==> config.mk <==
export PLATFORM = ihp-sg13g2
export DESIGN_NAME = bb_sgpio_rx
export DESIGN_NICKNAME = d
export VERILOG_FILES = /design/src/rtl/bb_sgpio_rx_pkg.sv /design/src/rtl/bb_sgpio_sync_edge.sv /design/src/rtl/bb_sgpio_rx.sv
export SDC_FILE = /design/constraint.sdc
export NUM_CORES = 1
export LEC_CHECK = 0
export ABC_AREA = 0
export BUFFER_PORTS_ARGS = -buffer_cell sg13g2_buf_2
export CAP_MARGIN = 20
export CORE_MARGIN = 35
export CORE_UTILIZATION = 60
export CTS_CLUSTER_DIAMETER = 100
export DETAILED_ROUTE_END_ITERATION = 6
export GPL_TIMING_DRIVEN = 0
export HOLD_SLACK_MARGIN = 0.06
export PLACE_DENSITY = 0.95
export SYNTH_ARGS = -nofsm -noshare
export SYNTH_HDL_FRONTEND = slang
export SYNTH_HIERARCHICAL = 1
export SYNTH_SLANG_ARGS = --single-unit
==> constraint.sdc <==
create_clock -name SYSCLK -period 2.4 [get_ports SYSCLK]
set_input_delay 0.24 -clock SYSCLK [delete_from_list [all_inputs] [get_ports SYSCLK]]
set_output_delay 0.24 -clock SYSCLK [all_outputs]
set_load 0.05 [all_outputs]
==> src/rtl/bb_sgpio_rx_pkg.sv <==
// Shared SGPIO receiver definitions: frame geometry, slot order, link timeout.
package bb_sgpio_rx_pkg;

  localparam int DEF_HDD_NUM        = 36;
  localparam int SGPIO_BITS_PER_DRV = 3;
  localparam int DEF_SGPIO_TIMEOUT  = 2500000;

  // Position of each per-drive bit inside its 3-bit group
  typedef enum logic [1:0] {
    SLOT_ACT  = 2'd0,
    SLOT_LOC  = 2'd1,
    SLOT_FAIL = 2'd2
  } slot_e;

  // What a given SYSCLK cycle does to the frame being assembled
  typedef enum logic [1:0] {
    FR_IDLE,
    FR_BIT,
    FR_COMMIT,
    FR_ERR
  } fr_act_e;

  // Serial slot number of a drive's ACT/LOC/FAIL bit
  function automatic int slot_idx(input int drv, input slot_e slot);
    return SGPIO_BITS_PER_DRV * drv + int'(slot);
  endfunction

endpackage

==> src/rtl/bb_sgpio_sync_edge.sv <==
// Two-flop synchroniser plus two-deep history; edges need two matching
// samples, so a single-cycle glitch never produces a detect.
module bb_sgpio_sync_edge (
  input  logic SYSCLK,
  input  logic RESET_N,
  input  logic din,
  output logic sync_out,
  output logic rise_det,
  output logic fall_det
);

  logic       meta;
  logic [2:0] hist;  // hist[0] = c0 (newest), hist[2] = c2

  // Synchroniser and history shift
  always_ff @(posedge SYSCLK or negedge RESET_N) begin
    if (!RESET_N) begin
      meta <= 1'b0;
      hist <= '0;
    end else begin
      meta <= din;
      hist <= {hist[1:0], meta};
    end
  end

  assign sync_out = hist[0];
  assign fall_det = (hist == 3'b100);
  assign rise_det = (hist == 3'b011);

endmodule

==> src/rtl/bb_sgpio_rx.sv <==
// SGPIO backplane receiver: deserialises ACT/LOC/FAIL per drive, commits a
// frame when LD marks the last slot, blanks everything if CK goes quiet.
module bb_sgpio_rx
  import bb_sgpio_rx_pkg::*;
#(
  parameter int HDD_NUM     = DEF_HDD_NUM,
  parameter int TIMEOUT_CYC = DEF_SGPIO_TIMEOUT
) (
  input  logic               SYSCLK,
  input  logic               RESET_N,
  input  logic               SGPIO_CK,
  input  logic               SGPIO_LD,
  input  logic               SGPIO_DATA,
  output logic [HDD_NUM-1:0] ACT_LED,
  output logic [HDD_NUM-1:0] LOC_LED,
  output logic [HDD_NUM-1:0] FAIL_LED,
  output logic               FRAME_VALID,
  output logic               FRAME_ERR,
  output logic               LINK_OK
);

  localparam int NB = SGPIO_BITS_PER_DRV * HDD_NUM;
  localparam int CW = $clog2(NB + 1);
  localparam int WW = $clog2(TIMEOUT_CYC + 1);

  // Lane 0 = CK, 1 = LD, 2 = DATA; all three see identical delay
  logic [2:0] s_out, s_rise, s_fall;

  bb_sgpio_sync_edge u_sync [2:0] (
    .SYSCLK   (SYSCLK),
    .RESET_N  (RESET_N),
    .din      ({SGPIO_DATA, SGPIO_LD, SGPIO_CK}),
    .sync_out (s_out),
    .rise_det (s_rise),
    .fall_det (s_fall)
  );

  logic ck_fall, ck_edge, ld_s, data_s;
  assign ck_fall = s_fall[0];
  assign ck_edge = s_rise[0] | s_fall[0];
  assign ld_s    = s_out[1];
  assign data_s  = s_out[2];

  // LD/DATA edges and the synced CK level are not needed
  logic unused_sync;
  assign unused_sync = ^{s_out[0], s_rise[2:1], s_fall[2:1]};

  logic [NB-1:0]      shreg, shreg_nxt;
  logic [CW-1:0]      bit_cnt;
  logic [WW-1:0]      wdog;
  logic               wd_expire;
  fr_act_e            fr_act;
  logic [HDD_NUM-1:0] act_nxt, loc_nxt, fail_nxt;

  // New bit enters at the MSB so slot 0 ends at bit 0
  assign shreg_nxt = {data_s, shreg[NB-1:1]};

  for (genvar g = 0; g < HDD_NUM; g++) begin : g_drv
    assign act_nxt[g]  = shreg_nxt[slot_idx(g, SLOT_ACT)];
    assign loc_nxt[g]  = shreg_nxt[slot_idx(g, SLOT_LOC)];
    assign fail_nxt[g] = shreg_nxt[slot_idx(g, SLOT_FAIL)];
  end

  // Classify the current cycle: plain bit, good frame end, or bad frame end
  always_comb begin
    fr_act = FR_IDLE;
    if (ck_fall) begin
      if (!ld_s)                        fr_act = FR_BIT;
      else if (bit_cnt == CW'(NB - 1))  fr_act = FR_COMMIT;
      else                              fr_act = FR_ERR;
    end
  end

  // Fires only on the cycle the watchdog would become TIMEOUT_CYC; an edge wins
  assign wd_expire = !ck_edge && (wdog == WW'(TIMEOUT_CYC - 1));

  // Watchdog: cycles since the last CK edge, saturating
  always_ff @(posedge SYSCLK or negedge RESET_N) begin
    if (!RESET_N)                    wdog <= '0;
    else if (ck_edge)                wdog <= '0;
    else if (wdog != WW'(TIMEOUT_CYC)) wdog <= wdog + 1'b1;
  end

  // Frame assembly, commit/error pulses and link-loss blanking
  always_ff @(posedge SYSCLK or negedge RESET_N) begin
    if (!RESET_N) begin
      shreg       <= '0;
      bit_cnt     <= '0;
      ACT_LED     <= '0;
      LOC_LED     <= '0;
      FAIL_LED    <= '0;
      FRAME_VALID <= 1'b0;
      FRAME_ERR   <= 1'b0;
      LINK_OK     <= 1'b0;
    end else begin
      FRAME_VALID <= 1'b0;
      FRAME_ERR   <= 1'b0;
      if (fr_act != FR_IDLE) shreg <= shreg_nxt;
      case (fr_act)
        FR_BIT: if (bit_cnt != CW'(NB)) bit_cnt <= bit_cnt + 1'b1;
        FR_COMMIT: begin
          ACT_LED     <= act_nxt;
          LOC_LED     <= loc_nxt;
          FAIL_LED    <= fail_nxt;
          FRAME_VALID <= 1'b1;
          LINK_OK     <= 1'b1;
          bit_cnt     <= '0;
        end
        FR_ERR: begin
          FRAME_ERR <= 1'b1;
          bit_cnt   <= '0;
        end
        default: if (wd_expire) begin
          ACT_LED  <= '0;
          LOC_LED  <= '0;
          FAIL_LED <= '0;
          LINK_OK  <= 1'b0;
          bit_cnt  <= '0;
        end
      endcase
    end
  end

endmodule
# Yosys cells after proc, flatten, opt, wreduce, memory -nomap -nowiden
# Cells that the tools add are included.
# totals
memories	0
mem_bits_rw	0
latchBits	0
out_inout_bits	111
mem_bits_ro	0
regBits	256
# classes
n_mul	0
n_lt_le_gt_ge	0
bitwise_logic	2
mux	16
n_reduce_logical	10
n_eq_ne	10
shifts	0
addsub	2
n_div	0
# op_table
op	count
$pmux 36 s2	3
$mux 22	2
$mux 36	1
$add 22x1->22 const B	1
$eq 22x22->1 const B	1
$ne 22x22->1 const B	1
$mux 7	2
$pmux 7 s2	1
$add 7x1->7 const B	1
$eq 7x7->1 const B	1
$ne 7x7->1 const B	1
$reduce_bool 2->1	3
$eq 2x2->1 const B	2
$mux 1	4
$mux 2	2
$reduce_and 2->1	2
$reduce_or 2->1	2
$eq 3x2->1 const B	1
$eq 3x3->1 const B	1
$reduce_bool 3->1	1
$eq 2x1->1 const B	1
$ne 2x2->1 const B	1
$pmux 1 s2	1
$logic_and 1x1->1	1
other kinds (3)	3

# Logic depth before layout (Yosys ltp)
# Gate-level depths: netlist of run 1.
# depth
word_depth	8
depth_mapped	12

# Hierarchy
# Netlist of run 1, hierarchy kept.
# by_module_without_submodules
module	cells_each	area_per_inst_um2	n_inst	seq_area_each_um2
bb_sgpio_rx	892	19098.3	1	12100.2
bb_sgpio_sync_edge	7	235.9	3	196.0

# Worst setup path before layout of run 1
# Ideal clock, no wire load.
# synth_path
path_type	register to register
from	reg wdog[0]
to	reg ACT_LED[31]
n_path_buf	5
stages_incl_launch_ff	10
required_ns	2.279
period_less_slack_ns	1.214
setup_slack_ns	1.186
setup_time_ns	0.121
arrival_ns	1.092
cell_sequence	dfrbpq_1 -> buf_8 -> and4_1 -> buf_8 -> and4_1 -> and3_2 -> buf_16 -> buf_16 -> buf_16 -> o21ai_1
# synth_via
elab_chain_cells	4
# synth_lines
item	line	rtl
start, declared	bb_sgpio_rx.sv:50	logic [WW-1:0] wdog;
start signal, assigned	bb_sgpio_rx.sv:81	else if (wdog != WW'(TIMEOUT_CYC)) wdog <= wdog + 1'b1;
$eq 22x22->1	bb_sgpio_rx.sv:75	assign wd_expire = !ck_edge && (wdog == WW'(TIMEOUT_CYC - 1));
$logic_and 1x1->1	bb_sgpio_rx.sv:75	
$reduce_bool 2->1 (no source line)	--	
$reduce_and 2->1 (no source line)	--	
end signal, assigned	bb_sgpio_rx.sv:102	ACT_LED <= act_nxt;
end, declared	bb_sgpio_rx.sv:14	output logic [HDD_NUM-1:0] ACT_LED,
# No other way between the ends.
# A chain may end at the register's enable or synchronous reset.

# Worst setup path after layout of run 1
# layout_path
from	reg u_sync[0].hist[1]
to	reg FAIL_LED[10]
# layout_via
elab_chain_cells	6
word_cells_on_any_way	14
cone_classes	5 x eq/ne; 2 x mux; 2 x bitwise; 5 x reduce/logical
# layout_lines
item	line	rtl
start, declared	bb_sgpio_sync_edge.sv:13	logic [2:0] hist;
start signal, assigned	bb_sgpio_sync_edge.sv:22	hist <= {hist[1:0], meta};
$eq 3x3->1 (*)	bb_sgpio_sync_edge.sv:27	assign fall_det = (hist == 3'b100);
named net ck_fall	bb_sgpio_rx.sv:38	logic ck_fall, ck_edge, ld_s, data_s;
$mux 2 or $or 1x1->1 (tied branches)	bb_sgpio_rx.sv:67, bb_sgpio_rx.sv:40	
$eq 2x2->1 (tied with other cells)	bb_sgpio_rx.sv:99	case (fr_act)
$reduce_or 2->1 (no source line) or $logic_and 1x1->1 (tied branches)	--	
$not 1->1 (no source line) or $reduce_bool 2->1 (tied branches)	--	
$reduce_and 2->1 (no source line)	--	
end signal, assigned	bb_sgpio_rx.sv:104	FAIL_LED <= fail_nxt;
end, declared	bb_sgpio_rx.sv:16	output logic [HDD_NUM-1:0] FAIL_LED,
# The timed path passes the listed nets; every way through them passes the cells marked *.

==> metrics list, run 1 <==
* Critical path start-end classification: reg2reg
- The first TritonRoute pass finished after 5 iterations.
- Highest achievable clock rate: 460.5 MHz
- Largest clock skew in the final design: 14.13 ps
- Clock latency on the worst-skew pair, taken at its later pin, is 310 ps.
- From synthesis to final layout, the design area changed by 19.87%.
* Setup Fix Bufs, Post-CTS: 0
- Via count of the first global-routing pass: 8,246
* Leading cell type in the layout, fill and taps excluded: sg13g2_dfrbpq_1
* Cell mode on critical path: sg13g2_buf_1
* Total I/O pin count: 116
- The tool flagged a number of max-cap violations equal to 0.
- For the worst setup path, the data required time is 2560 ps.
* Initial antenna violation count: 0
- In this run the horizontal extent of the chip is 250.4 um.
* Count of routing violations after the opening detailed-route iteration: 618
* Ratio of total power to cell area: 441.6 mW/mm^2
* Number of antenna repair diodes: 0
- For this run the aggregate overflow at the end of global routing stands at 0.
- Count of final hold-check violations: 0
- The number of pins exceeding their max-slew limit in the final report is 0.
* Filler cell count: 1,087
* TritonCTS Buffers: 42
- Of the available clock period, the critical path in the final layout requires 0.9049.
- Mean number of vias per cell: 7.150
- Max-fanout violation count: 0
- Averaged over all synthesized cells, the footprint is 21.63 sq um.
- GPL Wtd Cong: 0.5234
- The flow ran to the end, and the final reports show no timing, DRC or antenna violations.
- The first global-routing pass estimated 67.45 mm of wire.
- Number of tap cells inserted: 0
- Detailed-route wire length per cell: 39.11 um
* Number of nets still failing antenna checks after routing: 0
- Across the VDD grid, the largest voltage drop is 0.005035 V.
- Vias: 8,344
* Detail Placement HPWL: 31.63 mm
- Commonest cells after routing, fill and taps aside: 255 x sg13g2_dfrbpq_1, 231 x sg13g2_nand2_1, 140 x sg13g2_buf_2
- Clock transition at the registers of the reported paths: 30 ps
- CTS Sinks: 255
- Synth Cell Area: 0.01953 sq mm
- The tree is rooted in a sg13g2_buf_8.
- Sum of routed wire length over all layers: 45.64 mm
* Area of the core: 0.03130 sq mm
- The die covers 0.06271 sq mm.
- In this run the vertical extent of the chip is 250.4 um.
- Row Count: 46
* Final-stage net count: 1,165
- For this design the static power due to leakage is 0.7143 uW.
- Number of buffers added on ports: 115
- Sort of element at the end of the critical path: flop
- Headroom to the max-slew limit came out at 0.8888.
- Number of remaining DRC errors: 0
- Hold Crit Class: reg2reg
* Post-route design area: 0.02341 sq mm
- Final setup viols: 0
- Net count of the mapped netlist: 908
- Critical path, cell by cell: nor3_2 -> buf_2 -> nand2_1 -> or4_1 -> buf_1 -> buf_4 -> buf_1 -> buf_8 -> buf_1 -> buf_4 -> buf_1 -> nand2_1 -> o21ai_1
* Synth Instances: 903
- Share of post-route cells with drive strength above 1: 0.1902
- Across every metal layer, demand over resource in global routing totals 0.09492.
* Setup repair after global routing missed its margin: false
* Post-route minimum period: 2172 ps
- The slowest stage of the critical path belongs to the cell sg13g2_dfrbpq_1.
* Measured slew at the worst slew-check pin: 278.9 ps
- Once placement completed, the tool counted placed cells totaling 1,113.
- Highest net fanout along the worst path: 8
- Data arrives at the worst endpoint at 2330 ps.
* Final std cells w/o fill: 1,167
- The clock passes through at most 3 buffers.
- Initial Util: 0.6240
- Pin count of the biggest net entering global routing: 9
- STA classifies the critical path startpoint as a flop.
* Warnings from Yosys: 6
* Delay of the slowest cell on the worst path: 210 ps
- Summing all placed instances gives a cell area of 0.02126 sq mm.
* H-tree Lvls: 3
- TritonCTS built the clock tree.
sequential cells by signal, summed over array words and instances, names as in the netlist, 3 cells and up:
register,flops
ACT_LED,36
u_sync/hist,5
FAIL_LED,36
LOC_LED,36
bit_cnt,7
shreg,107
u_sync/meta,3
wdog,22
area by class of cell:
class,count,area (sq um),share of cell area
inverters,11,67.13,0.002868
multi-input cells,569,5935,0.2535
repair buffers,213,1785,0.07626
plain buffers,68,1036,0.04425
flip-flops and latches,255,12490,0.5336
clock buffers,51,2096,0.08951
per-layer routing:
| layer | wire [um] | vias up | track usage |
|---|---|---|---|
| Metal4 | 3738 | 4 | 0.009565 |
| Metal5 | 21 | - | 0 |
| Metal1 | - | 3793 | - |
| Metal2 | 24040 | 4065 | 0.2551 |
| Metal3 | 17840 | 482 | 0.1292 |
metrics by stage:
stage                     hold slack [ps]  setup slack, ps    util  setup TNS (ps)  power, uW
after floorplan                     183.6             1186       -               0       6120
after global placement              185.1            -1056  0.6573         -247370       6236
after detailed placement            184.2            128.3  0.6794               0       6238
after CTS                           188.4            77.36  0.7479               0      10320
after global routing                196.6            76.22  0.7480               0      10500
final                               191.1            228.3  0.7480               0      10340
worst paths after layout:
kind	from	end	slack, ps	depth (start not counted)
setup / recovery	u_sync[0]/hist[1]$_DFF_PN0_	FAIL_LED[10]$_DFFE_PN0P_	230	13
hold / removal	u_sync[0]/meta$_DFF_PN0_	u_sync[0]/hist[0]$_DFF_PN0_	190	0
setup reg to reg	u_sync[0]/hist[1]$_DFF_PN0_	FAIL_LED[10]$_DFFE_PN0P_	230	13
hold reg to reg	u_sync[0]/meta$_DFF_PN0_	u_sync[0]/hist[0]$_DFF_PN0_	190	0
max in group asynchronous	RESET_N	shreg[79]$_DFFE_PN0P_	1300	5
min in group asynchronous	RESET_N	wdog[20]$_DFFE_PN0P_	290	2
power breakdown:
group	switching, uW	internal (uW)
clock	1340	2780
combinational	152	125
sequential	58.3	5880
total	1550	8780
critical path: cells and delay by family, from the launching register on:
kind,cells,cell delay [ps]
flops,1,210
simple gates,4,390
buf+inv,8,1270
compound gates,1,130
repair_timing:
item | CTS | global route
gates resized for setup | 0 | 2
hold buffers | 3 | 0
endpoints found under the setup margin | 0 | 19
endpoints found under the hold margin | 3 | 0
Note: power is estimated with default switching activity, not from simulation.
==> inputs of run 2 (changes only) <==
--- a/config.mk
+++ b/config.mk
@@ -6,15 +6,16 @@
 export NUM_CORES = 1
 export LEC_CHECK = 0
 export ABC_AREA = 0
+export ABC_CLOCK_PERIOD_IN_PS = 1950
 export BUFFER_PORTS_ARGS = -buffer_cell sg13g2_buf_2
 export CAP_MARGIN = 20
 export CORE_MARGIN = 35
-export CORE_UTILIZATION = 60
+export CORE_UTILIZATION = 52
 export CTS_CLUSTER_DIAMETER = 100
 export DETAILED_ROUTE_END_ITERATION = 6
 export GPL_TIMING_DRIVEN = 0
 export HOLD_SLACK_MARGIN = 0.06
-export PLACE_DENSITY = 0.95
+export PLACE_DENSITY = 0.88
 export SYNTH_ARGS = -nofsm -noshare
 export SYNTH_HDL_FRONTEND = slang
 export SYNTH_HIERARCHICAL = 1
==> constraint.sdc (replaced) <==
create_clock -name SYSCLK -period 1.95 [get_ports SYSCLK]
set_input_delay 0.195 -clock SYSCLK [delete_from_list [all_inputs] [get_ports SYSCLK]]
set_output_delay 0.195 -clock SYSCLK [all_outputs]
set_load 0.05 [all_outputs]
==> metrics list, run 2 (synthesis gave the netlist of run 1 again) <==
- Final clock period utilization by the worst path: 0.9524 (+0.04749)
* Highest net fanout along the worst path: 8 (unchanged)
* Setup slack of the most critical reg-to-reg path: 90 ps (-140 ps)
* Hold Crit Class: reg2reg
- The number of maximum-capacitance violations is 0 (unchanged).
- The via count of the first global-routing pass came to 7,879 (-4.5%).
* Initial Util: 0.5342 (-0.08981)
- Max-fanout violation count: 0 (unchanged)
- Vias: 7,765 (-6.9%)
* Max reg flops: 107 (unchanged)
* Clock network latency to the later pin of the worst-skew pair: 300 ps (about the same)
- The post-CTS clock slew at the launch and capture registers of the worst setup and hold paths is 20 ps (about the same).
- Total routing resource utilization after global routing: 0.07580 (-0.01913)
- Number of antenna repair diodes: 0 (unchanged)
- Post-route minimum period: 1857 ps (-314.6 ps)
- The final hold violation count was 0 (unchanged).
- Count of routing violations after the opening detailed-route iteration: 456 (-26%)
- The number of fill cells in the layout was 1,617 (+49%).
- Die outline width: 263.8 um (+5.3%)
* Comb pwr share: 0.027 (about the same)
* Detail Placement HPWL: 30.42 mm (-3.8%)
- The die outline height is 263.8 um (+5.3%).
- Final-report max-slew violation count: 0 (unchanged)
- TritonCTS Buffers: 41 (-2.4%)
- Worst R2R End: FAIL_LED[13]$_DFFE_PN0P_
- H-tree Lvls: 3 (unchanged)
* Row Count: 50 (+8.7%)
* Die footprint: 0.06959 sq mm (+11%)
- Required @ worst endpoint: 2100 ps (-460 ps)
- Power consumption: 11,820 uW (+14%)
- The worst hold slack after final layout is 191.4 ps (+0.2700 ps).
- Run status: finished, final reports clean
- STA classifies the critical path endpoint as a flop.
- Total I/O pin count: 116 (unchanged)
- Largest clock skew in the final design: 10.88 ps (-3.250 ps)
- The power density over cell area was 513.7 mW/mm^2 (+16%).
* Peak supply drop: 0.006916 V (+37%)
- CTS Sinks: 255 (unchanged)
- The number of input and output port buffers inserted was 115 (unchanged).
- Total overflow reported by the global router: 0 (unchanged)
- Pre-antenna DRT Iters: 5 (unchanged)
- The final cell count without fillers was 1,158 (-0.77%).
- The portion of total power attributed to the clock network came to 0.355 (-0.044).
- Initial antenna violation count: 0 (unchanged)
* Setup Fix Bufs, Post-CTS: 0 (unchanged)
- The total length of routed wires came to 40.81 mm (-11%).
- The global-route wire length before repair was 60.67 mm (-10%).
- The number of setup violations in the final report came to 0 (unchanged).
- Critical path endpoint: FAIL_LED[13]$_DFFE_PN0P_
- Number of nets still failing antenna checks after routing: 0 (unchanged)
* Final-stage net count: 1,164 (-0.086%)
* GPL Wtd Cong: 0.5152 (-1.6%)
- Share of post-route cells with drive strength above 1: 0.1917 (+0.001478)
* Worst slack, placed: -315.7 ps (-444.0 ps)
- The upper clock frequency limit was 538.5 MHz (+17%).
- The maximum number of pins on one net before global-route repair is 9 (unchanged).
- The minimum setup slack in the final design came to 92.86 ps (-135.4 ps).
* Kind of start point of the critical path: flop
- The placeable core region came to 0.03656 sq mm (+17%).
- The number of placed cells counting well taps was 1,113 (unchanged).
- Leaving out fill and tap cells, the most frequent cell in the layout is sg13g2_dfrbpq_1.
- Reg-to-reg startpoint: u_sync[0]/hist[2]$_DFF_PN0_
- Crit. Startpoint: u_sync[0]/hist[2]$_DFF_PN0_
* Measured slew at the worst slew-check pin: 321.4 ps (+42.51 ps)
- TritonCTS built the clock tree.
- The setup path with the least slack is of type reg2reg.
* Worst endpoint data arrival time: 2010 ps (-320 ps)
* Register ranked first by flip-flop count: shreg
- The number of well taps came to 0 (unchanged).
- The average wire length per cell after detail routing was 35.24 um (-9.9%).
- The internal portion of total power came to 10,120 uW (+15%).
* Logic depth of the worst register-to-register path: 15 (+2)
- Switching Power: 1705 uW (+9.7%)
- Remaining max-slew budget at the tightest pin: 0.8718 (-0.01696)
- Switching share of total power: 0.1443 (-0.006154)
- From synthesis to final layout, the design area changed by 17.84%.
- The leakage power of the design was 1.042 uW (+46%).
- Clock tree synthesis selected as its root buffer the cell sg13g2_buf_8.
- The top cell types in the final layout, fill and taps aside, are 255 x sg13g2_dfrbpq_1, 231 x sg13g2_nand2_1, 148 x sg13g2_buf_2.
* Number of buffers on the longest clock path: 3 (unchanged)
- Sequential group share of total power: 0.618 (+0.043)
* Mean number of vias per cell: 6.706 (-6.2%)
- The post-detailed-route DRC marker count was 0 (unchanged).
==> run 2: cell types whose count changed in the layout (fill, tap and decap cells not counted), sizes merged <==
| cell | before | now |
|---|---|---|
| buf | 329 | 319 |
| inv | 11 | 12 |
==> run 2: per-stage QoR <==
stage          utilization  TNS (ps)  area (sq um)
6_report            0.6295         0         23010
5_1_grt             0.6295    -68.55         23010
4_1_cts             0.6291         0         23000
3_5_place_dp        0.5816     -9548         21260
3_3_place_gp        0.5627   -354370         20570
2_1_floorplan            -         0         19530
==> run 2: worst max-delay path, cell delays in order (launching register included) <==
cell             delay, ps
sg13g2_dfrbpq_1        190
sg13g2_inv_4            30
sg13g2_nor3_2           80
sg13g2_buf_2           120
sg13g2_nand2_1         100
sg13g2_or4_1           240
sg13g2_buf_1           100
sg13g2_inv_2            50
sg13g2_buf_8            70
sg13g2_buf_2           130
sg13g2_buf_8           110
sg13g2_buf_4           120
sg13g2_buf_8            90
sg13g2_buf_2           130
sg13g2_nand2_1          80
sg13g2_o21ai_1          60
==> run 2: area by class of cell <==
cell class / instances / area [sq um] / area share
multi-input combinational: 569 / 5935 / 0.2579
clock inverter: 1 / 5.443 / 0.0002365
buffer: 68 / 1036 / 0.04502
clock buffer: 41 / 1664 / 0.07230
timing repair buffer: 213 / 1814 / 0.07884
inverter: 11 / 67.13 / 0.002917
sequential: 255 / 12490 / 0.5428
==> run 2: power by group through the flow <==
stage / Sequential, uW / Clock [uW] / Combinational, uW
floorplan: 7340 / 0 / 189
global placement: 7400 / 0 / 274
detailed placement: 7360 / 0 / 312
CTS: 7300 / 4200 / 322
global route: 7310 / 4380 / 352
finish: 7300 / 4190 / 325
==> run 2: worst min-delay path by stage <==
stage,depth (start not counted),from,to,slack [ps]
after floorplan,0,u_sync[0]/meta$_DFF_PN0_,u_sync[0]/hist[0]$_DFF_PN0_,180
after global placement,0,u_sync[1]/meta$_DFF_PN0_,u_sync[1]/hist[0]$_DFF_PN0_,190
after detailed placement,0,u_sync[2]/meta$_DFF_PN0_,u_sync[2]/hist[0]$_DFF_PN0_,190
after CTS,0,u_sync[2]/meta$_DFF_PN0_,u_sync[2]/hist[0]$_DFF_PN0_,190
after global routing,0,u_sync[2]/meta$_DFF_PN0_,u_sync[2]/hist[0]$_DFF_PN0_,200
final,0,u_sync[0]/meta$_DFF_PN0_,u_sync[0]/hist[0]$_DFF_PN0_,190
==> run 2: layer usage <==
layer   global-route usage  part of all wire  vias to the layer above  routed length [um]
Metal5                   0                 0                        -                   0
Metal4            0.003439             0.051                        0                2068
Metal3              0.1159              0.43                      302               17470
Metal2              0.1918              0.52                     3700               21270
Metal1                   -                 -                     3763                   -
==> run 2: what timing repair did <==
item | in CTS | in global routing
resized for setup | 8 | 6
hold buffers | 3 | 0
gates cloned | 0 | 0
hold endpoints to repair | 3 | 0
setup endpoints to repair | 40 | 40
==> inputs of run 3 (changes only) <==
--- a/config.mk
+++ b/config.mk
@@ -9,6 +9,7 @@
 export ABC_CLOCK_PERIOD_IN_PS = 1950
 export BUFFER_PORTS_ARGS = -buffer_cell sg13g2_buf_2
 export CAP_MARGIN = 20
+export CORE_ASPECT_RATIO = 1.25
 export CORE_MARGIN = 35
 export CORE_UTILIZATION = 52
 export CTS_CLUSTER_DIAMETER = 100
==> metrics list, run 3 (synthesis gave the netlist of run 1 again) <==
- Metal3 GRT Util: 0.1052 (-0.01068)
- The global routing usage on Metal4 came to 0.002110 (-0.001328).
* Vias: 7,498 (-3.4%)
* Mean number of vias per cell: 6.458 (-3.7%)
* Post-route minimum period: 1834 ps (-23.37 ps)
- The share of layout cells above drive strength 1 came to 0.1912 (-0.0004954).
* Pin count of the biggest net entering global routing: 9 (unchanged)
- The initial cell density of the core was 0.5324 (-0.001744).
- The number of pins exceeding their max-slew limit in the final report is 0 (unchanged).
* Final setup viols: 0 (unchanged)
- The placeable core region is 0.03668 sq mm (+0.33%).
* Final-stage net count: 1,167 (+0.26%)
- The total length of routed wires is 39.51 mm (-3.2%).
- The worst clock skew was 5.590 ps (-5.290 ps).
* Synth-to-Final Area Change: 17.98%
* Max-cap violation count: 0 (unchanged)
- The number of well taps is 0 (unchanged).
- The depth of the CTS H-tree came to 3 (unchanged).
- The maximum count of clock buffers along a single path was 3 (unchanged).
* GPL Wtd Cong: 0.5135 (-0.33%)
- The detailed router's first-iteration violation count is 519 (+14%).
- Sort of element at the end of the critical path: flop
- The via count of the first global-routing pass was 7,571 (-3.9%).
- The number of buffers inserted to repair setup after CTS was 0 (unchanged).
- Final Hold Slack: 190.3 ps (-1.072 ps)
- Measured slew at the worst slew-check pin: 309.7 ps (-11.72 ps)
- Pre-antenna DRT Iters: 5 (unchanged)
- Highest achievable clock rate: 545.3 MHz (+1.3%)
- TritonCTS Buffers: 41 (unchanged)
- The global-route wire length before repair was 58.51 mm (-3.6%).
- The number of input and output port buffers inserted is 115 (unchanged).
* Required @ worst endpoint: 2110 ps (about the same)
- Initial antenna violation count: 0 (unchanged)
* Leading cell type in the layout, fill and taps excluded: sg13g2_dfrbpq_1
* Clock network latency to the later pin of the worst-skew pair: 290 ps (about the same)
* Root cell of the clock tree: sg13g2_buf_8
- Post-route design area: 0.02304 sq mm (+0.12%)
- The leakage power of the design was 1.041 uW (about the same).
- The average wire length per cell after detail routing came to 34.03 um (-3.4%).
- The portion of the clock cycle consumed by the worst path in the final layout is 0.9404 (-0.01198).
- Ratio of total power to cell area: 510.9 mW/mm^2 (-0.54%)
- The post-CTS clock slew at the launch and capture registers of the worst setup and hold paths is 30 ps (about the same).
* Worst endpoint data arrival time: 1990 ps (-20 ps)
* Metal2 routing resource usage after global routing: 0.1979 (+0.006068)
- Number of nets still failing antenna checks after routing: 0 (unchanged)
- The maximum fanout encountered on the critical timing path was 8 (unchanged).
- The relative slew slack is 0.8765 (+0.004673).
* Max-fanout violation count: 0 (unchanged)
- The global routing stage identified its most utilized layer as Metal2.
* Max reg flops: 107 (unchanged)
* Number of antenna repair diodes: 0 (unchanged)
* Register ranked first by flip-flop count: shreg
- The clock sink total is 255 (unchanged).
- The count of boundary I/O pins came to 116 (unchanged).
- The top cell types in the final layout, fill and taps aside, are 255 x sg13g2_dfrbpq_1, 231 x sg13g2_nand2_1, 147 x sg13g2_buf_2.
- Vertical extent of the die: 286.7 um (+8.7%)
- Count of final hold-check violations: 0 (unchanged)
- Die footprint: 0.06976 sq mm (+0.24%)
- Detail Placement HPWL: 30.26 mm (-0.52%)
* Total routing resource utilization after global routing: 0.07385 (-0.001946)
- Startpoint of the lowest-slack hold path: u_sync[1]/meta$_DFF_PN0_
- In this run the critical register-to-register path is launched from u_sync[0]/hist[2]$_DFF_PN0_.
- Kind of start point of the critical path: flop
- The critical path starts at u_sync[0]/hist[2]$_DFF_PN0_.
* Total overflow reported by the global router: 0 (unchanged)
- Row Count: 56 (+12%)
* Run status: finished, final reports clean
* Critical path start-end classification: reg2reg
- Accumulated negative setup slack: 0 ps (unchanged)
* Placed standard-cell area: 0.02128 sq mm (+0.10%)
- Die outline width: 243.3 um (-7.8%)
- The largest voltage drop on the vdd net was 0.007535 V (+8.9%).
- Setup repair after global routing missed its margin: false
- Hold Crit Class: reg2reg
* TritonCTS clock tree: done
- The post-detailed-route DRC marker count is 0 (unchanged).
-- run 3: power by group --
part | internal, uW | switching (uW)
registers | 7240 | 61.5
logic | 155 | 164
clock network | 2720 | 1430
-- run 3: stage by stage --
| step | instances | utilization | power (uW) | setup slack (ps) |
|---|---|---|---|---|
| global route | 1161 | 0.6282 | 12000 | 20.33 |
| detailed placement | 1116 | 0.5803 | 7669 | -314.9 |
| global placement | 1018 | 0.5609 | 7678 | -1445 |
| finish | 1161 | 0.6282 | 11770 | 116.2 |
| CTS | 1161 | 0.6276 | 11790 | 0.3058 |
| floorplan | 903 | - | 7532 | 736.3 |
-- run 3: final timing paths --
path / to / slack (ps) / cells past startpoint
min in group asynchronous: shreg[107]$_DFFE_PN0P_ / 480 / 3
max in group asynchronous: LOC_LED[14]$_DFFE_PN0P_ / 740 / 6
max: FAIL_LED[13]$_DFFE_PN0P_ / 120 / 14
max reg2reg: FAIL_LED[13]$_DFFE_PN0P_ / 120 / 14
min reg2reg: u_sync[1]/hist[0]$_DFF_PN0_ / 190 / 0
min: u_sync[1]/hist[0]$_DFF_PN0_ / 190 / 0
-- run 3: final cells by class --
type                    count  area, sq um
fillers                  1646        13640
flip-flops and latches    255        12490
multi-input cells         569         5935
repair buffers            216         1842
clock buffers              41         1664
plain buffers              68         1036
inverters                  11        67.13
clock inverters             1        5.443
-- run 3: routing by layer --
| metal | up-vias | part of all wire | routed length, um |
|---|---|---|---|
| Metal1 | 3755 | - | - |
| Metal2 | 3523 | 0.56 | 22060 |
| Metal3 | 216 | 0.40 | 15850 |
| Metal4 | 4 | 0.040 | 1589 |
| Metal5 | - | 0.00020 | 8 |
-- run 3: critical path, cell delays in order (launching register included) --
cell	delay, ps
sg13g2_dfrbpq_1	190
sg13g2_inv_4	30
sg13g2_nor3_2	90
sg13g2_buf_2	130
sg13g2_nand2_1	100
sg13g2_or4_1	210
sg13g2_buf_1	90
sg13g2_buf_4	90
sg13g2_buf_2	130
sg13g2_buf_8	110
sg13g2_buf_2	160
sg13g2_buf_4	120
sg13g2_buf_2	130
sg13g2_nand2_1	70
sg13g2_o21ai_1	60
-- run 3: what timing repair did --
item / in CTS / in global routing
hold buffers: 3 / 0
gates resized for setup: 8 / 7
setup endpoints to repair: 40 / 34
pin swaps: 0 / 0
hold endpoints to repair: 3 / 0
